==> src/rtl/reg_file_rw.sv <==
// Integer register file fed by the MEM/WB write-back, with two registered ID read ports.
// Optional write-through bypass and stall refresh are enabled by defining REG_FILE_BYPASS_EN.
module reg_file_rw #(
  parameter int DATA_W   = 32,
  parameter int ADDR_W   = 5,
  parameter int NREG     = 32,
  parameter int STALL_W  = 6,
  parameter int ID_STALL = 1
) (
  input  logic              clk,
  input  logic              rst,
  input  logic [STALL_W-1:0] stall_state,
  input  logic              modify_flag,
  input  logic [ADDR_W-1:0] modify_address,
  input  logic [DATA_W-1:0] modify_data,
  input  logic              read1_flag,
  input  logic [ADDR_W-1:0] read1_address,
  input  logic              read2_flag,
  input  logic [ADDR_W-1:0] read2_address,
  output logic [DATA_W-1:0] read1_data,
  output logic [DATA_W-1:0] read2_data
);

  logic [DATA_W-1:0] regs_r [NREG];
  logic [ADDR_W-1:0] held_addr1_r;
  logic [ADDR_W-1:0] held_addr2_r;
  logic              held_flag1_r;
  logic              held_flag2_r;
  logic [DATA_W-1:0] src1_s;
  logic [DATA_W-1:0] src2_s;
  logic              wr_en_s;
  logic              refresh1_s;
  logic              refresh2_s;
  logic              unused_s;

  // Held indices are only consumed by the bypass refresh; other stall bits are don't-care.
  assign unused_s = ^{stall_state, held_addr1_r, held_addr2_r, held_flag1_r, held_flag2_r};

  assign wr_en_s = modify_flag && (modify_address != {ADDR_W{1'b0}});

  // Read source selection for both ports, with x0 forced to zero.
  always_comb begin
    src1_s     = {DATA_W{1'b0}};
    src2_s     = {DATA_W{1'b0}};
    refresh1_s = 1'b0;
    refresh2_s = 1'b0;
    if (read1_address == {ADDR_W{1'b0}}) begin
      src1_s = {DATA_W{1'b0}};
`ifdef REG_FILE_BYPASS_EN
    end else if (wr_en_s && (modify_address == read1_address)) begin
      src1_s = modify_data;
`endif
    end else begin
      src1_s = regs_r[read1_address];
    end
    if (read2_address == {ADDR_W{1'b0}}) begin
      src2_s = {DATA_W{1'b0}};
`ifdef REG_FILE_BYPASS_EN
    end else if (wr_en_s && (modify_address == read2_address)) begin
      src2_s = modify_data;
`endif
    end else begin
      src2_s = regs_r[read2_address];
    end
`ifdef REG_FILE_BYPASS_EN
    // A write landing on a held operand during a stall must not leave it stale.
    refresh1_s = held_flag1_r && wr_en_s && (modify_address == held_addr1_r);
    refresh2_s = held_flag2_r && wr_en_s && (modify_address == held_addr2_r);
`else
    refresh1_s = 1'b0;
    refresh2_s = 1'b0;
`endif
  end

  // Register array, held read state and registered operands.
  always_ff @(posedge clk) begin
    if (!rst) begin
      for (int i = 0; i < NREG; i++) begin
        regs_r[i] <= {DATA_W{1'b0}};
      end
      held_addr1_r <= {ADDR_W{1'b0}};
      held_addr2_r <= {ADDR_W{1'b0}};
      held_flag1_r <= 1'b0;
      held_flag2_r <= 1'b0;
      read1_data   <= {DATA_W{1'b0}};
      read2_data   <= {DATA_W{1'b0}};
    end else begin
      if (wr_en_s) begin
        regs_r[modify_address] <= modify_data;
      end else begin
        regs_r[modify_address] <= regs_r[modify_address];
      end
      if (!stall_state[ID_STALL]) begin
        held_addr1_r <= read1_address;
        held_addr2_r <= read2_address;
        held_flag1_r <= read1_flag;
        held_flag2_r <= read2_flag;
        read1_data   <= read1_flag ? src1_s : {DATA_W{1'b0}};
        read2_data   <= read2_flag ? src2_s : {DATA_W{1'b0}};
      end else begin
        if (refresh1_s) begin
          read1_data <= modify_data;
        end else begin
          read1_data <= read1_data;
        end
        if (refresh2_s) begin
          read2_data <= modify_data;
        end else begin
          read2_data <= read2_data;
        end
      end
    end
  end

endmodule
==> config.mk <==
export PLATFORM = asap7
export DESIGN_NAME = reg_file_rw
export DESIGN_NICKNAME = d
export VERILOG_FILES = /design/src/rtl/reg_file_rw.sv
export SDC_FILE = /design/constraint.sdc
export NUM_CORES = 2
export LEC_CHECK = 0
export ABC_AREA = 1
export BUFFER_PORTS_ARGS = -buffer_cell BUFx2_ASAP7_75t_R
export CAP_MARGIN = 20
export CELL_PAD_IN_SITES_DETAIL_PLACEMENT = 0
export CELL_PAD_IN_SITES_GLOBAL_PLACEMENT = 1
export CORE_UTILIZATION = 45
export CORNER = BC
export DETAILED_ROUTE_END_ITERATION = 6
export GPL_TIMING_DRIVEN = 0
export PLACE_DENSITY = 0.86
export SYNTH_ARGS = -nofsm -noshare
export SYNTH_HDL_FRONTEND = slang
export SYNTH_SLANG_ARGS = --single-unit
==> constraint.sdc <==
# times in ps, capacitances in fF
create_clock -name clk -period 250 [get_ports clk]
set_input_delay 50 -clock clk [delete_from_list [all_inputs] [get_ports clk]]
set_output_delay 50 -clock clk [all_outputs]
set_load 1 [all_outputs]
==> impl_metrics.toml <==
[floorplan]
coreArea_um2 = 1970
die_h_um = 46.57
rows = 164
die-area_um2 = 2169
ios = 122
start_util_pct = 45.37
die_w_um = 46.57

[power_and_ir_drop]
internal-power_mw = 11.00
p_sw_share_pct = 29.46
finalPower_mw = 15.60
pwr_density_cell_nw_per_um2 = 16390
ir_drop_v = 0.01045
pwr-share-seq_pct = 41.6
p_comb_share_pct = 17.1
p_leak_nw = 558.3
switchingPower_mw = 4.594
pwr-share-clk_pct = 41.3

[logic_synthesis]
syn_inst = 7067
synth_compound_area_share_pct = 39.45
synth.most_common_cell = "DFFHQNx1"
synthAdderAreaFrac_pct = 0
synth_top_area_cell = "DFFHQNx1"
async_flop_share_pct = 0
synth_area_leaders = "DFFHQNx1 34%, AOI21x1 9.1%, AO22x1 8.5%, NAND2x1 8.2%, OAI22x1 6.9%"
synth_top_area_share_pct = 34.45
ys_top_cells_by_count = "1056 x DFFHQNx1, 932 x INVx1, 834 x NAND2x1"
yosys_warnings = 1
synthFlopType = "DFFHQNx1"
synth_comb_area_leader = "compound AO/OA/AOI/OAI gates"
yosys.area_share.simple_pct = 15.94
synth_cell_types = 31
synthXorXnorAreaFrac_pct = 0
syn_area_um2 = 893.9
synth_nets = 7125
avgSynthCellArea_um2 = 0.1265
synth_seq_cells = 1056
ys_seq_area_share_pct = 34.45

[routing]
route.layer.m2.wl_um = 11230
vias = 81124
drtIter0Drc = 2034
drt-wirelength-per-cell_um = 5.727
totalWireLength_um = 44280
ant_nets = 0
wl_m3_um = 17790
via_per_inst = 10.49
drc_errors = 0
dr.pass1.iters = 6
m4_wirelength_um = 9934

[worst_setup_path]
r2r-end = "read1_data[21]"
r2r_start = "regs_r[28][21]"
end_kind = "flip-flop"
cp_max_fo = 10
start_kind = "input port"
rrSetupSlack_ps = 43
rr_worst_depth = 7
critical_path_class = "input port to flip-flop"
cp.required_ps = 314
worstPathArrival_ps = 333

[placed_design]
routabilityCongestion = 0.8190
post-dp-hpwl_um = 32560
numPortBuffers = 110

[worst_hold_path]
holdCritStartpoint = "modify_data[23]"
hold_class = "input port to flip-flop"
min_path_cells = 2
worstHoldEndpoint = "regs_r[22][23]"

[final_layout]
syn2layout_area_growth_pct = 6.457
finish.net_count = 7331
drive_above_1_share_pct = 17.90
utilization_pct = 48.30
antennaDiodeCount = 0

[grt]
grt_max_degree = 27
grt_remaining_overflow = 0
grt_usage_pct = 23.42
first_global_vias = 62926
grt_pass1_wl_um = 55300

[run_status]
status = "complete, but fails checks"
failed_checks = "setup timing"

[sta]
fin_skew_ps = 10.38
slew_violations = 0
relSlewSlack_pct = 59.49
tightestPinTransition_ps = 129.6
rsz0062_at_grt = "true"
clock.fmax_mhz = 3723
final-setup-viol-count = 44
setup_ws_ps = -18.57
fin_crit_sh_pct = 107.4
hold_viol_final = 0
finalCriticalPeriod_ps = 268.6

[clocking]
clockRootBuffer = "BUFx16f"
cts_tree = "built"
clock_sinks = 1056
numCtsBuffers = 57
htreeDepth = 2
cts_setup_buffers = 0
cts.path.max_buffers = 3
insertion_delay_ps = 84
clkTransAtPathRegs_ps = 26

[job]
cap_viol_max_count = 0
power groups by stage:
stage	Sequential, mW	Combinational (mW)	Clock (mW)
final	6.49	2.66	6.45
after global routing	6.49	2.59	6.51
after CTS	6.50	2.50	6.33
after detailed placement	6.71	2.48	0
after global placement	6.71	2.47	0
after floorplan	6.71	1.69	0
registers in the layout, summed over array words and instances (netlist names):
name and cells:
regs_r 992, read2_data 32, read1_data 32
metal layers:
metal	GRT usage, %	share of wire (%)	vias to the layer above
M7	0.1324	0.15	-
M6	0.6045	1.0	46
M5	14.90	11	378
M4	18.21	22	2722
M3	40.68	40	11015
M2	43.07	25	42601
M1	-	-	24362
worst max path at each step:
| stage | end | startpoint | slack (ps) | depth (start not counted) |
|---|---|---|---|---|
| after floorplan | read2_data[29] | read2_address[3] | 17 | 10 |
| after global placement | read1_data[25] | read1_address[0] | -104 | 11 |
| after detailed placement | read1_data[25] | read1_address[0] | -105 | 11 |
| after CTS | read1_data[21] | read1_address[0] | 0.06 | 11 |
| after global routing | read1_data[25] | read1_address[0] | -4 | 11 |
| final | read1_data[25] | read1_address[0] | -19 | 11 |
final cells by class:
cell class	instances	area, um^2
flip-flops and latches	1056	307.9
fillers	9847	1019
well taps	411	11.98
repair buffers	148	10.79
plain buffers	644	50.33
clock inverters	21	2.858
inverters	937	41.13
clock buffers	85	31.51
multi-input cells	4429	495.1
placed cells by master, fill, tap and decap left out, drive strengths merged, types with 10 or more instances in the layout:
| cell | count |
|---|---|
| AO21 | 458 |
| AOI21 | 698 |
| OAI22 | 425 |
| AND2 | 79 |
| NOR3 | 11 |
| AOI22 | 58 |
| OR2 | 15 |
| AO22 | 577 |
| BUF | 877 |
| INV | 954 |
| NOR2 | 296 |
| AND3 | 22 |
| OA21 | 284 |
| OAI21 | 444 |
| DFFHQN | 1056 |
| NAND2 | 860 |
| NAND3 | 168 |
| AOI221 | 10 |
timing repair:
action	in CTS	in global routing
gates cloned	0	0
hold buffers	38	0
hold endpoints to repair	229	0
setup endpoints to repair	7	38
resized for setup	8	33
stage by stage:
stage / TNS, ps / instance area (um^2) / setup slack, ps / cells / hold slack [ps]
final: -309.5 / 951.7 / -18.57 / 7731 / 4.950
after global routing: -7.478 / 951.7 / -3.637 / 7731 / 3.353
after CTS: 0 / 951.1 / 0.06248 / 7731 / 0.1112
after detailed placement: -35441 / 913.9 / -104.6 / 7588 / 34.36
after global placement: -34883 / 913.9 / -103.9 / 7588 / 34.05
after floorplan: 0 / 893.9 / 16.70 / 7067 / 33.44
cells by family after synthesis:
| logic type | Yosys count |
|---|---|
| AOI/OAI and AO/OA | 2968 |
| DFF | 1056 |
| and+or+nand+nor | 1461 |
| buffers and inverters | 1582 |
worst max-delay path, cell delays in order:
cell and delay [ps]:
BUFx2 19, BUFx3 26, BUFx2 31, BUFx3 33, BUFx4f 34, OAI21x1 13, AOI21x1 14, NOR3x1 27
OAI21x1 26, NAND2x1 17, AOI21x1 11
Note: power is estimated with default switching activity, not from simulation.
